Note: the PDK is modified. The flow below ran on ASAP7 with modified .lib files, in which the cells' delays, pin capacitances and power were randomly rescaled. The results are therefore not those of the original ASAP7. The other PDK files (.lef, .gds, wire RC) are unchanged.

**src/rtl/ps2_key_event_ctrl.sv**
```systemverilog
// ps2_key_event_ctrl
// PS/2 keyboard receive path: input synchronizer, 11-bit frame receiver with
// start/parity/stop/timeout checking, scancode prefix decoder (E0 / F0) and a
// first-word-fall-through key event FIFO with a valid/ready handshake.
// Optional build macro: PS2_KEY_REPEAT_FILTER_EN drops typematic repeats of
// the most recent make code.
`timescale 1ns/1ps
module ps2_key_event_ctrl #(
    parameter int SYNC_STAGES = 2,
    parameter int TIMEOUT_CYC = 50000,
    parameter int FIFO_DEPTH  = 4
) (
    input  logic       i_clk,
    input  logic       i_rst,
    input  logic       i_ps2_clk,
    input  logic       i_ps2_data,
    output logic       o_evt_valid,
    input  logic       i_evt_ready,
    output logic [7:0] o_evt_code,
    output logic       o_evt_break,
    output logic       o_evt_ext,
    output logic       o_frame_err,
    output logic       o_overflow
);

    localparam int AW = (FIFO_DEPTH > 1) ? $clog2(FIFO_DEPTH) : 1;
    localparam int TW = $clog2(TIMEOUT_CYC + 1);
    localparam logic [TW-1:0] TMO_LAST  = TW'(TIMEOUT_CYC - 1);
    localparam logic [AW:0]   FIFO_FULL = (AW + 1)'(FIFO_DEPTH);

    typedef enum logic [1:0] {F_IDLE, F_DATA, F_PARITY, F_STOP} frame_state_t;
    typedef enum logic [1:0] {D_BASE, D_EXT, D_BRK, D_EXTBRK} dec_state_t;

    // Odd parity: data ones plus the parity bit must be odd.
    function automatic logic odd_parity_ok(input logic [7:0] data, input logic par);
        return ^{data, par};
    endfunction

    // ------------------------------------------------------------------
    // Synchronizer and falling-edge detect
    // ------------------------------------------------------------------
    logic [SYNC_STAGES-1:0] clk_sync_q;
    logic [SYNC_STAGES-1:0] data_sync_q;
    logic                   prev_clk_q;
    logic                   ps2_clk_s;
    logic                   ps2_bit_s;
    logic                   fall_s;

    assign ps2_clk_s = clk_sync_q[SYNC_STAGES-1];
    assign ps2_bit_s = data_sync_q[SYNC_STAGES-1];
    assign fall_s    = prev_clk_q & ~ps2_clk_s;

    // Shift the raw lines through the synchronizer; idle level is 1.
    always_ff @(posedge i_clk) begin
        if (i_rst) begin
            clk_sync_q  <= {SYNC_STAGES{1'b1}};
            data_sync_q <= {SYNC_STAGES{1'b1}};
            prev_clk_q  <= 1'b1;
        end else begin
            clk_sync_q  <= {clk_sync_q[SYNC_STAGES-2:0], i_ps2_clk};
            data_sync_q <= {data_sync_q[SYNC_STAGES-2:0], i_ps2_data};
            prev_clk_q  <= ps2_clk_s;
        end
    end

    // ------------------------------------------------------------------
    // Frame receiver
    // ------------------------------------------------------------------
    frame_state_t    frame_q, frame_d;
    logic [2:0]      bit_cnt_q, bit_cnt_d;
    logic [7:0]      shift_q, shift_d;
    logic            par_bit_q, par_bit_d;
    logic [TW-1:0]   tmo_q, tmo_d;
    logic            byte_valid_q, byte_valid_d;
    logic            frame_err_q;
    logic            err_s;

    // Frame next-state: bit sampling on falling edges, inter-edge timeout otherwise.
    always_comb begin
        frame_d      = frame_q;
        bit_cnt_d    = bit_cnt_q;
        shift_d      = shift_q;
        par_bit_d    = par_bit_q;
        tmo_d        = tmo_q;
        byte_valid_d = 1'b0;
        err_s        = 1'b0;
        if (fall_s) begin
            tmo_d = {TW{1'b0}};
            case (frame_q)
                F_IDLE: begin
                    if (!ps2_bit_s) begin
                        frame_d   = F_DATA;
                        bit_cnt_d = 3'd0;
                    end else begin
                        err_s = 1'b1;
                    end
                end
                F_DATA: begin
                    shift_d   = {ps2_bit_s, shift_q[7:1]};
                    bit_cnt_d = bit_cnt_q + 3'd1;
                    if (bit_cnt_q == 3'd7) begin
                        frame_d = F_PARITY;
                    end else begin
                        frame_d = F_DATA;
                    end
                end
                F_PARITY: begin
                    par_bit_d = ps2_bit_s;
                    frame_d   = F_STOP;
                end
                F_STOP: begin
                    if (ps2_bit_s && odd_parity_ok(shift_q, par_bit_q)) begin
                        byte_valid_d = 1'b1;
                    end else begin
                        err_s = 1'b1;
                    end
                    frame_d = F_IDLE;
                end
                default: begin
                    frame_d = F_IDLE;
                end
            endcase
        end else if (frame_q != F_IDLE) begin
            if (tmo_q == TMO_LAST) begin
                frame_d = F_IDLE;
                tmo_d   = {TW{1'b0}};
                err_s   = 1'b1;
            end else begin
                tmo_d = tmo_q + TW'(1'b1);
            end
        end else begin
            tmo_d = {TW{1'b0}};
        end
    end

    // Frame state, shift register, timeout counter and error pulse.
    always_ff @(posedge i_clk) begin
        if (i_rst) begin
            frame_q      <= F_IDLE;
            bit_cnt_q    <= 3'd0;
            shift_q      <= 8'h00;
            par_bit_q    <= 1'b0;
            tmo_q        <= {TW{1'b0}};
            byte_valid_q <= 1'b0;
            frame_err_q  <= 1'b0;
        end else begin
            frame_q      <= frame_d;
            bit_cnt_q    <= bit_cnt_d;
            shift_q      <= shift_d;
            par_bit_q    <= par_bit_d;
            tmo_q        <= tmo_d;
            byte_valid_q <= byte_valid_d;
            frame_err_q  <= err_s;
        end
    end

    // ------------------------------------------------------------------
    // Prefix decoder (shift_q still holds the received byte while
    // byte_valid_q is high, since the receiver is back in IDLE)
    // ------------------------------------------------------------------
    dec_state_t dec_q, dec_d;
    logic       evt_s;
    logic       evt_ext_s;
    logic       evt_brk_s;
    logic       is_e0_s;
    logic       is_f0_s;

    assign is_e0_s = (shift_q == 8'hE0);
    assign is_f0_s = (shift_q == 8'hF0);

    // Decode next-state and event generation; any frame error forces BASE.
    always_comb begin
        dec_d     = dec_q;
        evt_s     = 1'b0;
        evt_ext_s = 1'b0;
        evt_brk_s = 1'b0;
        if (err_s) begin
            dec_d = D_BASE;
        end else if (byte_valid_q) begin
            case (dec_q)
                D_BASE: begin
                    if (is_e0_s) begin
                        dec_d = D_EXT;
                    end else if (is_f0_s) begin
                        dec_d = D_BRK;
                    end else begin
                        evt_s = 1'b1;
                    end
                end
                D_EXT: begin
                    if (is_f0_s) begin
                        dec_d = D_EXTBRK;
                    end else if (is_e0_s) begin
                        dec_d = D_EXT;
                    end else begin
                        evt_s     = 1'b1;
                        evt_ext_s = 1'b1;
                        dec_d     = D_BASE;
                    end
                end
                D_BRK: begin
                    if (is_e0_s || is_f0_s) begin
                        dec_d = D_BASE;
                    end else begin
                        evt_s     = 1'b1;
                        evt_brk_s = 1'b1;
                        dec_d     = D_BASE;
                    end
                end
                D_EXTBRK: begin
                    if (is_e0_s || is_f0_s) begin
                        dec_d = D_BASE;
                    end else begin
                        evt_s     = 1'b1;
                        evt_ext_s = 1'b1;
                        evt_brk_s = 1'b1;
                        dec_d     = D_BASE;
                    end
                end
                default: begin
                    dec_d = D_BASE;
                end
            endcase
        end else begin
            dec_d = dec_q;
        end
    end

    // Decoder state register.
    always_ff @(posedge i_clk) begin
        if (i_rst) begin
            dec_q <= D_BASE;
        end else begin
            dec_q <= dec_d;
        end
    end

    // ------------------------------------------------------------------
    // Optional typematic repeat filter
    // ------------------------------------------------------------------
    logic push_s;

`ifdef PS2_KEY_REPEAT_FILTER_EN
    logic       last_vld_q, last_vld_d;
    logic [8:0] last_key_q, last_key_d;
    logic       last_match_s;

    assign last_match_s = last_vld_q && (last_key_q == {evt_ext_s, shift_q});

    // Drop repeated makes, clear on the matching break, track new makes.
    always_comb begin
        push_s     = evt_s;
        last_vld_d = last_vld_q;
        last_key_d = last_key_q;
        if (evt_s) begin
            if (!evt_brk_s) begin
                if (last_match_s) begin
                    push_s = 1'b0;
                end else begin
                    last_vld_d = 1'b1;
                    last_key_d = {evt_ext_s, shift_q};
                end
            end else if (last_match_s) begin
                last_vld_d = 1'b0;
            end else begin
                last_vld_d = last_vld_q;
            end
        end else begin
            push_s = 1'b0;
        end
    end

    // Last-make register.
    always_ff @(posedge i_clk) begin
        if (i_rst) begin
            last_vld_q <= 1'b0;
            last_key_q <= 9'h000;
        end else begin
            last_vld_q <= last_vld_d;
            last_key_q <= last_key_d;
        end
    end
`else
    // Every decoded event goes to the FIFO.
    always_comb begin
        push_s = evt_s;
    end
`endif

    // ------------------------------------------------------------------
    // Event FIFO (first-word-fall-through, registered head outputs)
    // ------------------------------------------------------------------
    logic [9:0]    mem_q [FIFO_DEPTH];
    logic [AW-1:0] wr_ptr_q, wr_ptr_d;
    logic [AW-1:0] rd_ptr_q, rd_ptr_d;
    logic [AW:0]   cnt_q, cnt_d;
    logic          valid_q, valid_d;
    logic [9:0]    head_q, head_d;
    logic          overflow_q;
    logic [9:0]    push_data_s;
    logic          pop_s;
    logic          full_s;
    logic          push_ok_s;
    logic          ovf_s;

    assign push_data_s = {evt_ext_s, evt_brk_s, shift_q};
    assign pop_s       = valid_q & i_evt_ready;
    assign full_s      = (cnt_q == FIFO_FULL);
    assign push_ok_s   = push_s & (~full_s | pop_s);
    assign ovf_s       = push_s & full_s & ~pop_s;

    // Pointer/count update and next head entry; a freshly written entry
    // becomes the head directly when the read pointer lands on it.
    always_comb begin
        wr_ptr_d = wr_ptr_q;
        rd_ptr_d = rd_ptr_q;
        cnt_d    = cnt_q;
        if (push_ok_s) begin
            wr_ptr_d = wr_ptr_q + AW'(1'b1);
        end else begin
            wr_ptr_d = wr_ptr_q;
        end
        if (pop_s) begin
            rd_ptr_d = rd_ptr_q + AW'(1'b1);
        end else begin
            rd_ptr_d = rd_ptr_q;
        end
        case ({push_ok_s, pop_s})
            2'b10:   cnt_d = cnt_q + (AW + 1)'(1'b1);
            2'b01:   cnt_d = cnt_q - (AW + 1)'(1'b1);
            default: cnt_d = cnt_q;
        endcase
        if (cnt_d == {(AW + 1){1'b0}}) begin
            valid_d = 1'b0;
            head_d  = 10'h000;
        end else if (push_ok_s && (rd_ptr_d == wr_ptr_q)) begin
            valid_d = 1'b1;
            head_d  = push_data_s;
        end else begin
            valid_d = 1'b1;
            head_d  = mem_q[rd_ptr_d];
        end
    end

    // FIFO control registers, head outputs and overflow pulse.
    always_ff @(posedge i_clk) begin
        if (i_rst) begin
            wr_ptr_q   <= {AW{1'b0}};
            rd_ptr_q   <= {AW{1'b0}};
            cnt_q      <= {(AW + 1){1'b0}};
            valid_q    <= 1'b0;
            head_q     <= 10'h000;
            overflow_q <= 1'b0;
        end else begin
            wr_ptr_q   <= wr_ptr_d;
            rd_ptr_q   <= rd_ptr_d;
            cnt_q      <= cnt_d;
            valid_q    <= valid_d;
            head_q     <= head_d;
            overflow_q <= ovf_s;
        end
    end

    // Storage write; contents are qualified by the count, so no reset.
    always_ff @(posedge i_clk) begin
        if (push_ok_s) begin
            mem_q[wr_ptr_q] <= push_data_s;
        end
    end

    assign o_evt_valid = valid_q;
    assign o_evt_ext   = head_q[9];
    assign o_evt_break = head_q[8];
    assign o_evt_code  = head_q[7:0];
    assign o_frame_err = frame_err_q;
    assign o_overflow  = overflow_q;

endmodule

```
**config.mk**
```make
export PLATFORM = asap7
export DESIGN_NAME = ps2_key_event_ctrl
export DESIGN_NICKNAME = d
export VERILOG_FILES = /design/src/rtl/ps2_key_event_ctrl.sv
export SDC_FILE = /design/constraint.sdc
export NUM_CORES = 1
export LEC_CHECK = 0
export ABC_AREA = 0
export BUFFER_PORTS_ARGS = -buffer_cell BUFx3_ASAP7_75t_R
export CAP_MARGIN = 20
export CORE_ASPECT_RATIO = 0.6
export CORE_MARGIN = 2
export CORE_UTILIZATION = 38
export CORNER = TC
export DETAILED_ROUTE_END_ITERATION = 6
export PLACE_DENSITY = 0.63
export SETUP_SLACK_MARGIN = 20.0
export SLEW_MARGIN = 20
export SYNTH_ARGS = -nofsm -noshare
export SYNTH_HDL_FRONTEND = slang
export SYNTH_SLANG_ARGS = --single-unit
export TC_NLDM_LIB_FILES = /design/modified/asap7sc7p5t_AO_RVT_TT_nldm_211120.lib /design/modified/asap7sc7p5t_INVBUF_RVT_TT_nldm_220122.lib /design/modified/asap7sc7p5t_OA_RVT_TT_nldm_211120.lib /design/modified/asap7sc7p5t_SIMPLE_RVT_TT_nldm_211120.lib /design/modified/asap7sc7p5t_SEQ_RVT_TT_nldm_220123.lib
```
**constraint.sdc**
```tcl
# times in ps, capacitances in fF
create_clock -name i_clk -period 648 [get_ports i_clk]
set_input_delay 64.8 -clock i_clk [delete_from_list [all_inputs] [get_ports i_clk]]
set_output_delay 64.8 -clock i_clk [all_outputs]
set_load 1 [all_outputs]
```
**asap7_excerpts/config.mk**
```make
# Excerpt of asap7/config.mk
# The design's config.mk overrides what is set with ?=.
export DONT_USE_CELLS          = *x1p*_ASAP7* *xp*_ASAP7*
export DONT_USE_CELLS          += SDF* ICG*
export MIN_ROUTING_LAYER       ?= M2
export MIN_CLK_ROUTING_LAYER   ?= M4
export MAX_ROUTING_LAYER       ?= M7
```
**asap7_excerpts/tech.lef**
```lef
# Excerpt of asap7/lef/asap7_tech_1x_201209.lef
LAYER M1
  TYPE ROUTING ;
  DIRECTION VERTICAL ;
  PITCH 0.036 ;
  WIDTH 0.018 ;
END M1
LAYER M2
  TYPE ROUTING ;
  DIRECTION HORIZONTAL ;
  WIDTH 0.018 ;
  PITCH 0.045 0.036 ;
END M2
LAYER M3
  TYPE ROUTING ;
  DIRECTION VERTICAL ;
  PITCH 0.036 ;
  WIDTH 0.018 ;
END M3
LAYER M4
  TYPE ROUTING ;
  DIRECTION HORIZONTAL ;
  PITCH 0.048 ;
  WIDTH 0.024 ;
END M4
LAYER M5
  TYPE ROUTING ;
  DIRECTION VERTICAL ;
  PITCH 0.048 ;
  WIDTH 0.024 ;
END M5
LAYER M6
  TYPE ROUTING ;
  DIRECTION HORIZONTAL ;
  PITCH 0.064 ;
  WIDTH 0.032 ;
END M6
LAYER M7
  TYPE ROUTING ;
  DIRECTION VERTICAL ;
  PITCH 0.064 ;
  WIDTH 0.032 ;
  TYPE ROUTING ;
  DIRECTION VERTICAL ;
END M7
# Excerpt of asap7/lef/asap7sc7p5t_28_R_1x_220121a.lef
SITE asap7sc7p5t
  CLASS CORE ;
  SIZE 0.054 BY 0.270 ;
END asap7sc7p5t
```
**asap7_excerpts/setRC.tcl**
```tcl
# Excerpt of asap7/setRC.tcl
# Resistance in kohm and capacitance in fF, per um of wire. Final timing uses extracted values instead.
set_layer_rc -layer M2 -resistance 4.62311E-02 -capacitance 1.84542E-01
set_layer_rc -layer M3 -resistance 3.63251E-02 -capacitance 1.53955E-01
set_layer_rc -layer M4 -resistance 2.03083E-02 -capacitance 1.89434E-01
set_layer_rc -layer M5 -resistance 1.93005E-02 -capacitance 1.71593E-01
set_layer_rc -layer M6 -resistance 1.18619E-02 -capacitance 1.76146E-01
set_layer_rc -layer M7 -resistance 1.25311E-02 -capacitance 1.47030E-01
set_wire_rc -signal -resistance 3.23151E-02 -capacitance 1.73323E-01
set_wire_rc -clock -resistance 5.13971E-02 -capacitance 1.44549E-01
```
**asap7_excerpts/modified/cells.lib**
```liberty
/* modified .lib: these are not the original PDK's values */
/* An excerpt, not the whole library; the values are the modified ones that the flow read. It holds,
   for a selection of cell families, the type with the most instances after synthesis of the first
   run. It also covers part of the worst setup path after layout of the first run. Delay tables are
   given for some arcs of that path, cut to the rows and columns near its slews and loads. Where
   several tables fit an arc's edges, the slowest sets its delay; tables that set no delay on this
   path are left out. The other tables are samples, cut to their first index points. Units and
   nominal conditions, the same in each file, are given once. Other cells, attributes and tables are
   omitted. */
/* /design/modified/asap7sc7p5t_AO_RVT_TT_nldm_211120.lib (modified) */
library (asap7sc7p5t_AO_RVT_TT_nldm_211120) {
  delay_model : table_lookup;
  capacitive_load_unit (1,ff);
  leakage_power_unit : "1pW";
  time_unit : "1ps";
  voltage_unit : "1V";
  nom_voltage : 0.7;
  lu_table_template (delay_template_7x7_x1) {
    variable_1 : input_net_transition;
    variable_2 : total_output_net_capacitance;
  }
  cell (AO21x1_ASAP7_75t_R) {
    area : 0.08748;
    leakage_power () {
      value : 134.68;
    }
    pin (Y) {
      direction : output;
      function : "(A1 * A2) + (B)";
    }
    pin (A1) {
      direction : input;
      capacitance : 0.622748;
      rise_capacitance : 0.622748;
      fall_capacitance : 0.613176;
    }
    pin (A2) {
      direction : input;
      capacitance : 0.638422;
      rise_capacitance : 0.638422;
      fall_capacitance : 0.637963;
    }
    pin (B) {
      direction : input;
      capacitance : 0.639225;
      rise_capacitance : 0.632251;
      fall_capacitance : 0.639225;
    }
  }
  cell (AO221x1_ASAP7_75t_R) {
    area : 0.1458;
    pin (Y) {
      direction : output;
      function : "(A1 * A2) + (B1 * B2) + (C)";
      timing () {
        related_pin : "A2";
        timing_sense : positive_unate;
        timing_type : combinational;
        when : "(A1 * B1 * !B2 * !C)";
        cell_fall (delay_template_7x7_x1) {
          index_1 ("5, 10");
          index_2 ("1.44, 2.88");
          values ( \
            "33.9958, 40.127", \
            "35.356, 41.4742" \
          );
        }
      }
    }
    pin (A1) {
      direction : input;
      capacitance : 0.528539;
      rise_capacitance : 0.520712;
      fall_capacitance : 0.528539;
    }
    pin (A2) {
      direction : input;
      capacitance : 0.490119;
      rise_capacitance : 0.487639;
      fall_capacitance : 0.490119;
    }
    pin (B1) {
      direction : input;
      capacitance : 0.579976;
      rise_capacitance : 0.579762;
      fall_capacitance : 0.579976;
    }
    pin (B2) {
      direction : input;
      capacitance : 0.543148;
      rise_capacitance : 0.543148;
      fall_capacitance : 0.536934;
    }
    pin (C) {
      direction : input;
      capacitance : 0.539457;
      rise_capacitance : 0.532282;
      fall_capacitance : 0.539457;
    }
  }
}
/* /design/modified/asap7sc7p5t_INVBUF_RVT_TT_nldm_220122.lib (modified) */
library (asap7sc7p5t_INVBUF_RVT_TT_nldm_211120) {
  lu_table_template (delay_template_7x7_x1) {
    variable_1 : input_net_transition;
    variable_2 : total_output_net_capacitance;
  }
  power_lut_template (power_template_7x7_x1) {
    variable_1 : input_transition_time;
    variable_2 : total_output_net_capacitance;
  }
  cell (BUFx2_ASAP7_75t_R) {
    area : 0.0729;
    leakage_power () {
      value : 174.625;
    }
    pin (Y) {
      direction : output;
      function : "A";
      timing () {
        related_pin : "A";
        timing_sense : positive_unate;
        timing_type : combinational;
        cell_rise (delay_template_7x7_x1) {
          index_1 ("5, 10");
          index_2 ("1.44, 2.88");
          values ( \
            "21.7667, 26.0283", \
            "24.0515, 28.2236" \
          );
        }
      }
      internal_power () {
        related_pin : "A";
        rise_power (power_template_7x7_x1) {
          index_1 ("5, 10");
          index_2 ("1.44, 2.88, 5.76");
          values ( \
            "0.258952, 0.271335, 0.282517", \
            "0.253521, 0.264876, 0.277539" \
          );
        }
      }
    }
    pin (A) {
      direction : input;
      capacitance : 0.432766;
      rise_capacitance : 0.432766;
      fall_capacitance : 0.432726;
    }
  }
  cell (INVx1_ASAP7_75t_R) {
    area : 0.04374;
    leakage_power () {
      value : 62.9253;
    }
    pin (Y) {
      direction : output;
      function : "!A";
    }
    pin (A) {
      direction : input;
      capacitance : 0.483544;
      rise_capacitance : 0.483544;
      fall_capacitance : 0.483325;
    }
  }
  cell (INVx3_ASAP7_75t_R) {
    area : 0.0729;
    pin (Y) {
      direction : output;
      function : "!A";
      timing () {
        related_pin : "A";
        timing_sense : negative_unate;
        timing_type : combinational;
        cell_rise (delay_template_7x7_x1) {
          index_1 ("10, 20");
          index_2 ("1.44, 2.88");
          values ( \
            "10.2776, 13.2899", \
            "13.645, 17.6585" \
          );
        }
      }
    }
    pin (A) {
      direction : input;
      capacitance : 1.37815;
      rise_capacitance : 1.37728;
      fall_capacitance : 1.37815;
    }
  }
}
/* /design/modified/asap7sc7p5t_OA_RVT_TT_nldm_211120.lib (modified) */
library (asap7sc7p5t_OA_RVT_TT_nldm_211120) {
  lu_table_template (delay_template_7x7_x1) {
    variable_1 : input_net_transition;
    variable_2 : total_output_net_capacitance;
  }
  cell (OA21x2_ASAP7_75t_R) {
    area : 0.10206;
    leakage_power () {
      value : 167.153;
    }
    pin (Y) {
      direction : output;
      function : "(A1 * B) + (A2 * B)";
      timing () {
        related_pin : "A1";
        timing_sense : positive_unate;
        timing_type : combinational;
        cell_fall (delay_template_7x7_x1) {
          index_1 ("10, 20, 40");
          index_2 ("1.44, 2.88");
          values ( \
            "25.368, 28.8795", \
            "27.9168, 31.4242", \
            "32.5612, 36.093" \
          );
        }
      }
    }
    pin (A1) {
      direction : input;
      capacitance : 0.493669;
      rise_capacitance : 0.486959;
      fall_capacitance : 0.493669;
    }
    pin (A2) {
      direction : input;
      capacitance : 0.520553;
      rise_capacitance : 0.519692;
      fall_capacitance : 0.520553;
    }
    pin (B) {
      direction : input;
      capacitance : 0.509662;
      rise_capacitance : 0.509662;
      fall_capacitance : 0.502949;
    }
  }
}
/* /design/modified/asap7sc7p5t_SIMPLE_RVT_TT_nldm_211120.lib (modified) */
library (asap7sc7p5t_SIMPLE_RVT_TT_nldm_211120) {
  lu_table_template (delay_template_7x7_x1) {
    variable_1 : input_net_transition;
    variable_2 : total_output_net_capacitance;
  }
  power_lut_template (power_template_7x7_x1) {
    variable_1 : input_transition_time;
    variable_2 : total_output_net_capacitance;
  }
  cell (AND2x2_ASAP7_75t_R) {
    area : 0.08748;
    leakage_power () {
      value : 139.301;
    }
    pin (Y) {
      direction : output;
      function : "(A * B)";
      timing () {
        related_pin : "A";
        timing_sense : positive_unate;
        timing_type : combinational;
        cell_rise (delay_template_7x7_x1) {
          index_1 ("5, 10");
          index_2 ("1.44, 2.88");
          values ( \
            "19.4254, 23.0074", \
            "20.6363, 24.2075" \
          );
        }
      }
    }
    pin (A) {
      direction : input;
      capacitance : 0.362494;
      rise_capacitance : 0.362494;
      fall_capacitance : 0.352577;
    }
    pin (B) {
      direction : input;
      capacitance : 0.394741;
      rise_capacitance : 0.394519;
      fall_capacitance : 0.394741;
    }
  }
  cell (FAx1_ASAP7_75t_R) {
    area : 0.20412;
    leakage_power () {
      value : 269.48;
    }
    pin (CON) {
      direction : output;
      function : "(!A * !B) + (!A * !CI) + (!B * !CI)";
      timing () {
        related_pin : "A";
        timing_sense : negative_unate;
        timing_type : combinational;
        when : "(!B * CI)";
        cell_fall (delay_template_7x7_x1) {
          index_1 ("10, 20, 40");
          index_2 ("0.72, 1.44, 2.88");
          values ( \
            "25.404, 32.0249, 45.1464", \
            "29.3783, 35.994, 49.1845", \
            "35.7936, 43.1747, 56.8305" \
          );
        }
      }
    }
    pin (SN) {
      direction : output;
      function : "(A * B * !CI) + (A * !B * CI) + (!A * B * CI) + (!A * !B * !CI)";
    }
    pin (A) {
      direction : input;
      capacitance : 1.77215;
      rise_capacitance : 1.76859;
      fall_capacitance : 1.77215;
    }
    pin (B) {
      direction : input;
      capacitance : 1.93681;
      rise_capacitance : 1.93598;
      fall_capacitance : 1.93681;
    }
    pin (CI) {
      direction : input;
      capacitance : 1.44963;
      rise_capacitance : 1.44753;
      fall_capacitance : 1.44963;
    }
  }
  cell (NAND2x1_ASAP7_75t_R) {
    area : 0.08748;
    leakage_power () {
      value : 60.2154;
    }
    pin (Y) {
      direction : output;
      function : "(!A) + (!B)";
      timing () {
        related_pin : "A";
        timing_sense : negative_unate;
        timing_type : combinational;
        cell_rise (delay_template_7x7_x1) {
          index_1 ("5, 10");
          index_2 ("0.72, 1.44, 2.88");
          values ( \
            "12.245, 15.7427, 22.5649", \
            "14.2691, 17.8817, 24.6811" \
          );
        }
      }
      internal_power () {
        related_pin : "B";
        rise_power (power_template_7x7_x1) {
          index_1 ("5, 10, 20");
          index_2 ("0.72, 1.44, 2.88");
          values ( \
            "0.33156, 0.34475, 0.355432", \
            "0.318517, 0.32885, 0.340803", \
            "0.305613, 0.313475, 0.325386" \
          );
        }
      }
    }
    pin (A) {
      direction : input;
      capacitance : 0.81195;
      rise_capacitance : 0.81195;
      fall_capacitance : 0.782256;
    }
    pin (B) {
      direction : input;
      capacitance : 0.812071;
      rise_capacitance : 0.810851;
      fall_capacitance : 0.812071;
    }
  }
  cell (NOR2x1_ASAP7_75t_R) {
    area : 0.08748;
    leakage_power () {
      value : 59.0852;
    }
    pin (Y) {
      direction : output;
      function : "(!A * !B)";
      timing () {
        related_pin : "A";
        timing_sense : negative_unate;
        timing_type : combinational;
        cell_rise (delay_template_7x7_x1) {
          index_1 ("5, 10, 20");
          index_2 ("0.72, 1.44, 2.88");
          values ( \
            "12.6298, 16.4477, 23.9691", \
            "14.6759, 18.524, 26.0845", \
            "17.9245, 22.2065, 29.8076" \
          );
        }
      }
    }
    pin (A) {
      direction : input;
      capacitance : 0.921251;
      rise_capacitance : 0.886644;
      fall_capacitance : 0.921251;
    }
    pin (B) {
      direction : input;
      capacitance : 0.935806;
      rise_capacitance : 0.935806;
      fall_capacitance : 0.933533;
    }
  }
  cell (OR3x1_ASAP7_75t_R) {
    area : 0.08748;
    leakage_power () {
      value : 115.58;
    }
    pin (Y) {
      direction : output;
      function : "(A) + (B) + (C)";
      timing () {
        related_pin : "C";
        timing_sense : positive_unate;
        timing_type : combinational;
        cell_fall (delay_template_7x7_x1) {
          index_1 ("20, 40, 80");
          index_2 ("0.72, 1.44");
          values ( \
            "33.6555, 37.5346", \
            "37.6384, 41.5558", \
            "43.3415, 47.4253" \
          );
        }
      }
    }
    pin (A) {
      direction : input;
      capacitance : 0.538273;
      rise_capacitance : 0.538273;
      fall_capacitance : 0.536365;
    }
    pin (B) {
      direction : input;
      capacitance : 0.503286;
      rise_capacitance : 0.492986;
      fall_capacitance : 0.503286;
    }
    pin (C) {
      direction : input;
      capacitance : 0.503547;
      rise_capacitance : 0.492285;
      fall_capacitance : 0.503547;
    }
  }
  cell (XNOR2x1_ASAP7_75t_R) {
    area : 0.17496;
    pin (Y) {
      direction : output;
      function : "(A * B) + (!A * !B)";
      timing () {
        related_pin : "A";
        timing_sense : positive_unate;
        timing_type : combinational;
        when : "B";
        cell_rise (delay_template_7x7_x1) {
          index_1 ("20, 40, 80");
          index_2 ("1.44, 2.88");
          values ( \
            "45.8584, 52.2102", \
            "55.3652, 61.7563", \
            "68.2114, 74.7452" \
          );
        }
      }
    }
    pin (A) {
      direction : input;
      capacitance : 1.70191;
      rise_capacitance : 1.66472;
      fall_capacitance : 1.70191;
    }
    pin (B) {
      direction : input;
      capacitance : 1.69831;
      rise_capacitance : 1.68609;
      fall_capacitance : 1.69831;
    }
  }
  cell (XNOR2x2_ASAP7_75t_R) {
    area : 0.16038;
    leakage_power () {
      value : 217.614;
    }
    pin (Y) {
      direction : output;
      function : "(A * B) + (!A * !B)";
    }
    pin (A) {
      direction : input;
      capacitance : 1.08937;
      rise_capacitance : 1.0846;
      fall_capacitance : 1.08937;
    }
    pin (B) {
      direction : input;
      capacitance : 1.05319;
      rise_capacitance : 1.05319;
      fall_capacitance : 0.936062;
    }
  }
}
/* /design/modified/asap7sc7p5t_SEQ_RVT_TT_nldm_220123.lib (modified) */
library (asap7sc7p5t_SEQ_RVT_TT_nldm_220123) {
  lu_table_template (delay_template_7x7) {
    variable_1 : input_net_transition;
    variable_2 : total_output_net_capacitance;
  }
  power_lut_template (passive_power_template_7x1) {
    variable_1 : input_transition_time;
  }
  cell (DFFHQNx1_ASAP7_75t_R) {
    area : 0.2916;
    leakage_power () {
      value : 211.358;
    }
    pin (QN) {
      direction : output;
      function : "IQN";
      timing () {
        related_pin : "CLK";
        timing_sense : non_unate;
        timing_type : rising_edge;
        cell_rise (delay_template_7x7) {
          index_1 ("40, 80");
          index_2 ("0.72, 1.44, 2.88");
          values ( \
            "53.8342, 58.4233, 65.8896", \
            "60.8344, 65.4056, 72.8765" \
          );
        }
      }
    }
    pin (CLK) {
      direction : input;
      capacitance : 0.545946;
      rise_capacitance : 0.545637;
      fall_capacitance : 0.545946;
      internal_power () {
        when : "(!D * !QN)";
        fall_power (passive_power_template_7x1) {
          index_1 ("5, 10");
          values ( \
            "0.803372, 0.798567" \
          );
        }
      }
    }
    pin (D) {
      direction : input;
      capacitance : 0.642645;
      rise_capacitance : 0.642645;
      fall_capacitance : 0.639062;
    }
    ff (IQN,IQNN) {
      clocked_on : "CLK";
      next_state : "!D";
    }
  }
}
```
The following results are with the modified .lib, not the original.
## The excerpt's cells in the synthesized netlist of the first run

Instances and area:

| library cell | count | area (um^2) |
|---|---|---|
| DFFHQNx1 | 98 | 28.577 |
| NAND2x1 | 76 | 6.648 |
| BUFx2 | 59 | 4.301 |
| INVx1 | 59 | 2.581 |
| OA21x2 | 39 | 3.980 |
| AND2x2 | 29 | 2.537 |
| OR3x1 | 23 | 2.012 |
| NOR2x1 | 18 | 1.575 |
| AO21x1 | 15 | 1.312 |
| XNOR2x2 | 10 | 1.604 |
| XNOR2x1 | 5 | 0.875 |
| FAx1 | 1 | 0.204 |
| AO221x1 | 1 | 0.146 |
| types not in the excerpt (16) | 128 | 14.157 |
| total | 561 | 70.509 |

## Worst setup path after layout of the first run, arc by arc

With extracted wires. A load is pins plus wire; the timer also models wire resistance, so a delay can differ from the table's value at that load.

- Path kind: flip-flop to flip-flop
- Clock arrival at the launching flip-flop: 85.9 ps

Arc by arc:

| library cell | arc | edges | wire delay to the input (ps) | input transition (ps) | fanout | load capacitance (fF) | cell delay (ps) |
|---|---|---|---|---|---|---|---|
| DFFHQNx1 | CLK to QN | rise to rise | 0.0 | 43.2 | 2 | 2.30 | 63.4 |
| XNOR2x1 | A to Y | rise to rise | 0.1 | 30.6 | 1 | 1.74 | 52.2 |
| XNOR2x1 | A to Y | rise to rise | 0.1 | 47.6 | 1 | 1.88 | 59.7 |
| XNOR2x1 | A to Y | rise to rise | 0.2 | 52.0 | 1 | 1.73 | 60.5 |
| XNOR2x1 | A to Y | rise to rise | 0.1 | 52.7 | 3 | 2.36 | 63.5 |
| AOI21x1 | A2 to Y | rise to fall | 0.2 | 59.8 | 2 | 1.21 | 18.6 |
| OA21x2 | A1 to Y | fall to fall | 0.1 | 20.8 | 3 | 2.80 | 31.3 |
| INVx3 | A to Y | fall to rise | 0.2 | 16.6 | 2 | 2.60 | 15.3 |
| FAx1 | A to CON | rise to fall | 0.3 | 17.3 | 3 | 2.08 | 40.7 |
| OR3x1 | C to Y | fall to fall | 0.2 | 68.3 | 2 | 1.29 | 44.8 |
| OA21x2 | A2 to Y | fall to fall | 0.1 | 18.2 | 1 | 0.66 | 26.1 |
| OA21x2 | B to Y | fall to fall | 0.1 | 8.7 | 1 | 0.72 | 16.9 |
| AO221x1 | A2 to Y | fall to fall | 0.1 | 9.2 | 3 | 2.11 | 37.9 |
| AO21x2 | B to Y | fall to fall | 0.1 | 22.6 | 6 | 4.58 | 37.5 |
| OA211x2 | C to Y | fall to fall | 0.4 | 23.7 | 1 | 0.85 | 42.3 |

- Arrival time: 699.2 ps
- Data required time: 734.5 ps
- Setup slack: 35.3 ps

The following results are with the modified .lib, not the original.
==> impl_results.md, run 1 <==
* Status: complete, no violations
* Final Cell Area at approximately 73 sq um
* RSZ-0062 raised after global routing: true
* Worst endpoint data arrival time at 699 ps
* Slew margin rel. at 0.458
* Skew final at roughly 7.3 ps
* Worst setup path category: register to register
* Leak Pwr at 71.8 nW
* # rows at 38
* Fill cells at 855
* Most common cell in the synthesized netlist: DFFHQNx1
* Critical Path Source: shift_q[4]
* Grt total ovfl at 0
* Worst slew pin tran at 174 ps
* Initial drt markers at 75
* Period utilization at 0.946
* Clock latency on the worst-skew pair at about 87 ps
* WP data required at about 730 ps
* First-pass GRT wire length at 1890 um
* CP max FO at 6
* CP startpoint kind: register
* Setup WS pre-CTS at 31.2 ps
* Synth warn at 1
* Die Y at 14.6 um
* N_diodes at 0
* Final Slew Violations at 0
* Clock tree buffer depth at 2
* Setup crit end: head_q[1]
* DRC violations left at 0
* M4 WL at 96 um
* RR Startpoint: shift_q[4]
* Area contributors post-synth: DFFHQNx1 41%, NAND2x1 9.4%, BUFx2 6.1%, OA211x2 6.0%, OA21x2 5.6%
* Final Hold Fails at 0
* Gr usage total at 0.0461
* Initial Util at 0.393
* Detailed Routing Iterations Pass 1 at 4
* Final setup fails at 0
* Ratio of cells with drive above 1 in the final layout at 0.337
* Post-synthesis sequential area ratio at 0.405
* CTS tree: done
* Worst R2R Path Depth at 14
* Peak VDD IR at 1.51 mV
* WL M2 at around 570 um
* Asr flop ratio synth at 0
* Synth Area per Inst at between 0.1 and 0.15 sq um
* Setup TNS at 0 ps
* Crit end category: register
* Min-delay worst type: input port to register
* Synth top area share at 0.405
* GPL Wtd Cong at 0.554
* WL per Instance at between 1.5 and 2 um
* Synth Register Bits at 98
* Via/cell ratio at approximately 7
* Hpwl dp at approximately 880 um
* Final WL at 1200 um
* PD cells at 6140 mW/mm^2
* H-tree lvl count at 3
* Nets@finish at 545
* Core area at about 180 sq um
* Most frequent cells after synthesis: 98 x DFFHQNx1, 76 x NAND2x1, 59 x BUFx2, 59 x INVx1, 39 x OA21x2
* Synthesized cell area at 70.5 sq um
* Worst reg2reg setup slack at 35 ps
* Root buffer cell: BUFx4
* Buffers on Ports at 17
* Min cycle time layout at 613 ps
* Non-Filler Instances at 619
* MaxCap Viol Count at 0
* Synth cell types at 29
* Worst setup margin at ~35 ps
* Syn Nets at between 500 and 600
* Die width at 21.6 um
* M3 Wirelength at 513 um
* Post-DRT Antenna Nets at 0
* Cells after DPL at 597
* DP Area at 69.7 sq um
* CTS Buf Count at 9
* Synthesis-to-finish area growth at 2.89%
* Vias in the first global route at 3836
* Routed via count at 4330
* Clock slew at reported path FFs at around 43 ps
* Largest net degree at the start of global routing at 22
* Io pins at 18
* Syn Inst Count at 561
* Most used DFF post-synth: DFFHQNx1
* Capture point of the worst reg-to-reg path: head_q[1]
* Die ar. at about 310 sq um
* Cell taking the most area after synthesis: DFFHQNx1
* Achievable Freq at 1.63 GHz
* Sink Count at 98
stage by stage:
stage           util  hold slack, ps  total power, mW
3_5_place_dp   0.388            45.5            0.335
4_1_cts        0.402           0.129            0.446
3_3_place_gp   0.387            45.3            0.335
2_1_floorplan      -            44.5            0.333
5_1_grt        0.404            18.9            0.456
6_report       0.404            22.1            0.445
layout make-up:
class                   count  area, sq um  share of cell area
repair buffers             36         3.22              0.0444
inverters                  60         2.65              0.0366
multi-input cells         334         33.6               0.463
flip-flops and latches     98         28.6               0.394
well taps                  76         2.22              0.0305
clock buffers               9        0.919              0.0127
clock inverters             6         1.36              0.0187
report_power, final:
group | switching [mW] | internal [mW]
logic | 0.0201 | 0.0423
registers | 0.00243 | 0.261
clock network | 0.0715 | 0.0479
total | 0.0940 | 0.351
layout by cell type (no fill, tap or decap), drive strengths merged, types with 2 or more instances in the layout:
cell type	instances
OAI21	11
AOI21	11
DFFHQN	98
INV	63
OA21	39
OA211	36
XNOR2	15
OR5	2
NOR2	18
AO21	17
OR2	10
AND2	29
CKINVDC	3
XOR2	4
OR4	3
AND4	6
BUF	45
OR3	23
NAND2	76
AND3	29
layer usage:
layer  global-route usage  share of wire
M2                  0.120           0.47
M3                 0.0798           0.43
M4                 0.0169          0.080
M5                0.00893          0.019
M6                      0              0
M7                      0              0
state kept, by name, indices dropped and copies added (netlist names):
name / cells
bit_cnt_q: 3
byte_valid_q: 1
clk_sync_q: 2
cnt_q: 3
data_sync_q: 2
dec_q: 2
frame_q: 2
head_q: 10
mem_q: 40
o_evt_valid: 1
o_frame_err: 1
o_overflow: 1
par_bit_q: 1
prev_clk_q: 1
rd_ptr_q: 2
shift_q: 8
tmo_q: 16
wr_ptr_q: 2
worst min-delay path by stage:
stage / endpoint / slack [ps] / from / cells after the start
finish: bit_cnt_q[2] / 22 / i_rst / 3
global route: data_sync_q[0] / 19 / i_ps2_data / 3
CTS: bit_cnt_q[2] / 0.1 / i_rst / 2
detailed placement: clk_sync_q[1] / 46 / clk_sync_q[0] / 1
global placement: data_sync_q[1] / 45 / data_sync_q[0] / 1
floorplan: clk_sync_q[1] / 45 / clk_sync_q[0] / 1
repair_timing:
action,in CTS,in global routing
setup buffers,0,3
hold buffers,2,1
endpoints found under the hold margin,2,1
resized for setup,0,1
setup endpoints to repair,0,11
worst max-delay path, cell delays in order, from the launching register on:
cell	delay [ps]
DFFHQNx1	63
XNOR2x1	52
XNOR2x1	60
XNOR2x1	60
XNOR2x1	63
AOI21x1	19
OA21x2	31
INVx3	15
FAx1	41
OR3x1	45
OA21x2	26
OA21x2	17
AO221x1	38
AO21x2	38
OA211x2	42
logic make-up (layout without fill, tap and decap cells):
kind of cell	count (synthesis)	in the layout	synth area share
compound gates	117	118	0.182
simple gates	196	196	0.246
flops	98	98	0.405
xor+xnor	19	19	0.0443
fa+ha+maj	1	1	0.00289
buf+inv	130	111	0.120
No activity file was read; power rests on OpenSTA's default activity.
==> inputs of run 2 (changes only) <==
--- a/config.mk
+++ b/config.mk
@@ -8,12 +8,14 @@
 export ABC_AREA = 0
 export BUFFER_PORTS_ARGS = -buffer_cell BUFx3_ASAP7_75t_R
 export CAP_MARGIN = 20
+export CELL_PAD_IN_SITES_DETAIL_PLACEMENT = 0
+export CELL_PAD_IN_SITES_GLOBAL_PLACEMENT = 1
 export CORE_ASPECT_RATIO = 0.6
 export CORE_MARGIN = 2
 export CORE_UTILIZATION = 38
 export CORNER = TC
 export DETAILED_ROUTE_END_ITERATION = 6
-export PLACE_DENSITY = 0.63
+export PLACE_DENSITY = 0.74
 export SETUP_SLACK_MARGIN = 20.0
 export SLEW_MARGIN = 20
 export SYNTH_ARGS = -nofsm -noshare
The following results are with the modified .lib, not the original.
==> impl_results.md, run 2 (same netlist as run 1, synthesis figures left out) <==
* Grt total ovfl at 0 (unchanged)
* Core area at 180 sq um (unchanged)
* Most common cell after layout, fill and taps aside: DFFHQNx1 (unchanged)
* Worst setup path category: register to register (unchanged)
* RSZ-0062 raised after global routing: true (unchanged)
* Largest net degree at the start of global routing at 22 (unchanged)
* Post-DRT Antenna Nets at 0 (unchanged)
* Setup TNS at 0 ps (unchanged)
* Buffers and inverters on the worst path at 2 (was 1)
* Slowest-stage cell, CP: DFFHQNx1 (was XNOR2x1)
* RR Startpoint: shift_q[4] (unchanged)
* WHS at 21.1 ps (was 22.1 ps)
* DRC violations left at 0 (unchanged)
* Nets@finish at 542 (was 545)
* Root buffer cell: BUFx4 (unchanged)
* Final Cell Area at 72.4 sq um (was 72.6 sq um)
* Most flop-heavy register: mem_q (unchanged)
* Non-Filler Instances at 617 (was 619)
* Worst endpoint data arrival time at 709 ps (was 699 ps)
* CP max FO at 6 (unchanged)
* # rows at 38 (unchanged)
* Most frequent CP cell: XNOR2x1 (unchanged)
* Routed via count at 4259 (was 4330)
* Skew final at 7.39 ps (was 7.28 ps)
* PD cells at 6280 mW/mm^2 (was 6140 mW/mm^2)
* Vias in the first global route at 3829 (was 3836)
* DP Area at 69.5 sq um (was 69.7 sq um)
* Capture point of the worst reg-to-reg path: head_q[1] (unchanged)
* Largest register FFs at 40 (unchanged)
* Gr usage total at 0.0484 (was 0.0461)
* Initial Util at 0.393 (unchanged)
* Clock latency on the worst-skew pair at 88 ps (was 87 ps)
* Sink Count at 98 (unchanged)
* CP startpoint kind: register (unchanged)
* Worst slew pin tran at 176 ps (was 174 ps)
* Worst setup margin at 24.0 ps (was 35.3 ps)
* Final setup fails at 0 (unchanged)
* Die Y at 14.6 um (unchanged)
* CTS Buf Count at 9 (unchanged)
* Stages on worst setup path at 15 (was 14)
* N_diodes at 0 (unchanged)
* Detailed Routing Iterations Pass 1 at 4 (unchanged)
* Hpwl dp at 898 um (was 877 um)
* WL per Instance at 2.01 um (was 1.95 um)
* Io pins at 18 (unchanged)
* Critical Path, Cell by Cell: XNOR2x1 > XNOR2x1 > XNOR2x1 > XNOR2x1 > AOI21x1 > OA21x2 > INVx3 > FAx1 > BUFx3 > OR3x1 > OA21x2 > OA21x2 > AO221x1 > AO21x2 > OA211x2 (was XNOR2x1 > XNOR2x1 > XNOR2x1 > XNOR2x1 > AOI21x1 > OA21x2 > INVx3 > FAx1 > OR3x1 > OA21x2 > OA21x2 > AO221x1 > AO21x2 > OA211x2)
* Slew margin rel. at 0.450 (was 0.458)
* Max stage delay on crit path at 63 ps (about the same)
* Setup WS pre-CTS at 17.6 ps (was 31.2 ps)
* MaxCap Viol Count at 0 (unchanged)
* Die width at 21.6 um (unchanged)
* Achievable Freq at 1.60 GHz (was 1.63 GHz)
* Setup crit end: head_q[1] (unchanged)
* Final Slew Violations at 0 (unchanged)
* Final Util at 0.403 (was 0.404)
* Buffers on Ports at 17 (unchanged)
* Leak Pwr at 71.3 nW (was 71.8 nW)
* Critical Path Source: shift_q[4] (unchanged)
* Min-delay worst type: input port to register (unchanged)
* Synthesis-to-finish area growth at 2.71% (was 2.89%)
* H-tree lvl count at 3 (unchanged)
* Worst R2R Path Depth at 15 (was 14)
* CP top delay family: XOR/XNOR gates (unchanged)
* Clock tree buffer depth at 2 (unchanged)
* Die ar. at 314 sq um (unchanged)
* Final WL at 1240 um (was 1200 um)
* Status: complete, no violations (unchanged)
* Final Hold Fails at 0 (unchanged)
* GPL Wtd Cong at 0.561 (was 0.554)
* First-pass GRT wire length at 1950 um (was 1890 um)
* Total power at 0.455 mW (was 0.445 mW)
* Ratio of cells with drive above 1 in the final layout at 0.336 (was 0.337)
* Worst reg2reg setup slack at 24 ps (was 35 ps)
* Via/cell ratio at 6.90 (was 7.00)
* Largest regs: mem_q x40, tmo_q x16, head_q x10 (unchanged)
* CTS tree: done (unchanged)
* Min cycle time layout at 624 ps (was 613 ps)
* WP data required at 733 ps (was 735 ps)
* Crit end category: register (unchanged)
* Initial drt markers at 126 (was 75)
* Peak VDD IR at 1.55 mV (was 1.51 mV)
* Commonest cells after routing, fill and taps aside: 98 x DFFHQNx1, 76 x NAND2x1, 59 x INVx1 (unchanged)
* Period utilization at 0.963 (was 0.946)
* Clock slew at reported path FFs at 43 ps (about the same)
* Cells after DPL at 596 (was 597)
-- run 2: worst min-delay path by stage --
stage | depth (start not counted) | startpoint | to
2_1_floorplan | 1 | clk_sync_q[0] | clk_sync_q[1]
3_3_place_gp | 1 | clk_sync_q[0] | clk_sync_q[1]
3_5_place_dp | 1 | data_sync_q[0] | data_sync_q[1]
4_1_cts | 3 | i_rst | bit_cnt_q[2]
5_1_grt | 3 | i_ps2_data | data_sync_q[0]
6_report | 3 | i_rst | bit_cnt_q[2]
-- run 2: per-layer routing --
metal  part of all wire  wire, um  up-vias  GRT usage
M1                    -         -     1734          -
M2                 0.49       605     2329      0.129
M3                 0.43       535      174     0.0820
M4                0.066        82       22     0.0163
M5                0.015        18        0    0.00932
M6                    0         0        0          0
M7                    0         0        -          0
-- run 2: report_power, final --
part / internal [mW] / leakage (nW) / total [mW] / switching (mW)
sequential: 0.261 / 19.6 / 0.264 / 0.00243
clock: 0.0579 / 3.16 / 0.130 / 0.0721
combinational: 0.0414 / 48.6 / 0.0616 / 0.0201
-- run 2: area by class of cell --
| type | count | area [sq um] |
|---|---|---|
| inverter | 60 | 2.65 |
| clock inverter | 5 | 1.36 |
| multi-input combinational | 334 | 33.6 |
| clock buffer | 11 | 1.15 |
| timing repair buffer | 33 | 2.84 |
| sequential | 98 | 28.6 |
| tap | 76 | 2.22 |
| fill | 818 | 107 |
-- run 2: timing repair --
item / in CTS / in global routing
endpoints found under the hold margin: 3 / 0
setup endpoints to repair: 10 / 10
gates cloned: 0 / 1
setup buffers: 1 / 0
gates resized for setup: 1 / 1
pin swaps: 2 / 5
hold buffers: 3 / 0
-- run 2: worst min-delay path, delay by kind of cell --
family                 cells  cell delay [ps]
buffers and inverters      2               45
AOI/OAI and AO/OA          1               14
==> inputs of run 3 (changes only) <==
--- a/config.mk
+++ b/config.mk
@@ -6,7 +6,6 @@
 export NUM_CORES = 1
 export LEC_CHECK = 0
 export ABC_AREA = 0
-export BUFFER_PORTS_ARGS = -buffer_cell BUFx3_ASAP7_75t_R
 export CAP_MARGIN = 20
 export CELL_PAD_IN_SITES_DETAIL_PLACEMENT = 0
 export CELL_PAD_IN_SITES_GLOBAL_PLACEMENT = 1
@@ -15,7 +14,8 @@
 export CORE_UTILIZATION = 38
 export CORNER = TC
 export DETAILED_ROUTE_END_ITERATION = 6
-export PLACE_DENSITY = 0.74
+export DONT_BUFFER_PORTS = 1
+export PLACE_DENSITY = 0.73
 export SETUP_SLACK_MARGIN = 20.0
 export SLEW_MARGIN = 20
 export SYNTH_ARGS = -nofsm -noshare
==> constraint.sdc (replaced) <==
# times in ps, capacitances in fF
create_clock -name i_clk -period 648 [get_ports i_clk]
set_input_delay 32.4 -clock i_clk [delete_from_list [all_inputs] [get_ports i_clk]]
set_output_delay 32.4 -clock i_clk [all_outputs]
set_load 1 [all_outputs]
The following results are with the modified .lib, not the original.
==> impl_results.md, run 3 (same netlist as run 1, synthesis figures left out) <==
* Largest regs: mem_q x40, tmo_q x16, head_q x10 (unchanged)
* Internal at 0.360 mW (about the same)
* M4 WL at 101 um (was 82 um)
* GPL Wtd Cong at 0.558 (was 0.561)
* Clock tree buffer depth at 2 (unchanged)
* Hpwl dp at 869 um (was 898 um)
* Detailed Routing Iterations Pass 1 at 3 (was 4)
* Nets@finish at 533 (was 542)
* MaxCap Viol Count at 0 (unchanged)
* Vias in the first global route at 3843 (was 3829)
* Worst endpoint data arrival time at 695 ps (was 709 ps)
* First-pass GRT wire length at 1960 um (was 1950 um)
* Crit end category: register (unchanged)
* CTS tree: done (unchanged)
* CP startpoint kind: register (unchanged)
* Final setup fails at 0 (unchanged)
* M3 Wirelength at 520 um (was 535 um)
* Final Slew Violations at 0 (unchanged)
* Routed via count at 4341 (was 4259)
* Setup TNS at 0 ps (unchanged)
* Most flop-heavy register: mem_q (unchanged)
* Die width at 21.6 um (unchanged)
* CP max FO at 6 (unchanged)
* Largest net degree at the start of global routing at 25 (was 22)
* Worst slew pin tran at 179 ps (was 176 ps)
* N_diodes at 0 (unchanged)
* Clock slew at reported path FFs at 42 ps (was 43 ps)
* # rows at 38 (unchanged)
* Ratio of cells with drive above 1 in the final layout at 0.325 (was 0.336)
* H-tree lvl count at 3 (unchanged)
* WL M2 at 594 um (was 605 um)
* Clock power share at 0.296 (was 0.286)
* Via/cell ratio at 7.14 (was 6.90)
* Synthesis-to-finish area growth at 1.26% (was 2.71%)
* Skew final at 6.99 ps (was 7.39 ps)
* Initial Util at 0.393 (unchanged)
* Slew margin rel. at 0.440 (was 0.450)
* Final Hold Fails at 0 (unchanged)
* PD cells at 6310 mW/mm^2 (was 6280 mW/mm^2)
* Min cycle time layout at 610 ps (was 624 ps)
* CTS Buf Count at 9 (unchanged)
* WHS at 0.704 ps (was 21.1 ps)
* Buffers on Ports at 0 (was 17)
* Leak Pwr at 69.1 nW (was 71.3 nW)
* Final Util at 0.398 (was 0.403)
* Root buffer cell: BUFx4 (unchanged)
* Die ar. at 314 sq um (unchanged)
* WP data required at 733 ps (about the same)
* Achievable Freq at 1.64 GHz (was 1.60 GHz)
* Status: complete, no violations (unchanged)
* Worst setup path category: register to register (unchanged)
* RSZ-0062 raised after global routing: true (unchanged)
* Seq pwr share at 0.585 (was 0.579)
* Switch Pwr at 0.0906 mW (was 0.0947 mW)
* Commonest cells after routing, fill and taps aside: 98 x DFFHQNx1, 76 x NAND2x1, 59 x INVx1 (unchanged)
* Period utilization at 0.942 (was 0.963)
* Gr usage total at 0.0481 (was 0.0484)
* Sink Count at 98 (unchanged)
* Initial drt markers at 116 (was 126)
* Final WL at 1240 um (about the same)
* Core area at 180 sq um (unchanged)
* Die Y at 14.6 um (unchanged)
* Largest register FFs at 40 (unchanged)
* Most common cell after layout, fill and taps aside: DFFHQNx1 (unchanged)
* Clock latency on the worst-skew pair at 86 ps (was 88 ps)
* Sw Share at 0.201 (was 0.208)
* Comb pwr share at 0.119 (was 0.135)
* Peak VDD IR at 1.89 mV (was 1.55 mV)
* Min-delay worst type: input port to register (unchanged)
* Io pins at 18 (unchanged)
* WL per Instance at 2.03 um (was 2.01 um)
* Post-DRT Antenna Nets at 0 (unchanged)
* Grt total ovfl at 0 (unchanged)
* DRC violations left at 0 (unchanged)
==> run 3: layout make-up <==
class	instances	area, sq um
fillers	870	108
multi-input cells	334	33.6
flip-flops and latches	98	28.6
inverters	60	2.65
well taps	76	2.22
repair buffers	24	1.97
clock buffers	11	1.33
clock inverters	5	1.04
==> run 3: critical path, stage by stage, from the launching register on <==
cell	delay, ps
DFFHQNx1	63
XNOR2x1	52
XNOR2x1	60
XNOR2x1	62
XNOR2x1	57
AOI21x1	17
OA21x2	31
INVx3	15
FAx1	43
OR3x1	46
OA21x2	26
OA21x2	17
AO221x1	39
AO21x2	38
OA211x2	42
==> run 3: metrics by stage <==
step                      power [mW]  std cells  setup slack (ps)  instance area [sq um]
after floorplan                0.333        561              18.9                   70.6
after global placement         0.326        580              31.5                   68.1
after CTS                      0.451        607              34.8                   71.3
after global routing           0.460        608              19.3                   71.4
final                          0.450        608              37.6                   71.4
after detailed placement       0.326        580              22.2                   68.1
==> run 3: path summary, 6_finish.rpt <==
| path | startpoint | endpoint | slack, ps | cells past startpoint |
|---|---|---|---|---|
| worst max-delay path | shift_q[3] | head_q[3] | 38 | 14 |
| worst min-delay path | i_rst | frame_q[1] | 0.7 | 3 |
| worst max register to register | shift_q[3] | head_q[3] | 38 | 14 |
| worst min register to register | data_sync_q[0] | data_sync_q[1] | 44 | 1 |
==> run 3: what timing repair did <==
action,in CTS,in global routing
endpoints found under the setup margin,7,5
setup buffers,2,0
pin swaps,3,3
cloned,0,1
hold endpoints to repair,7,0
gates resized for setup,1,1
hold buffers,9,0
==> run 3: power groups by stage <==
stage / Clock (mW) / Sequential [mW] / Combinational [mW]
after floorplan: 0 / 0.275 / 0.0580
after global placement: 0 / 0.275 / 0.0505
after detailed placement: 0 / 0.276 / 0.0506
after CTS: 0.135 / 0.264 / 0.0524
after global routing: 0.140 / 0.264 / 0.0561
final: 0.133 / 0.264 / 0.0535
==> run 3: layer usage <==
layer	part of all wire	GRT usage	vias to the layer above
M1	-	-	1716
M2	0.48	0.130	2407
M3	0.42	0.0819	196
M4	0.082	0.0158	22
M5	0.015	0.00789	0
M6	0	0	0
M7	0	0	-
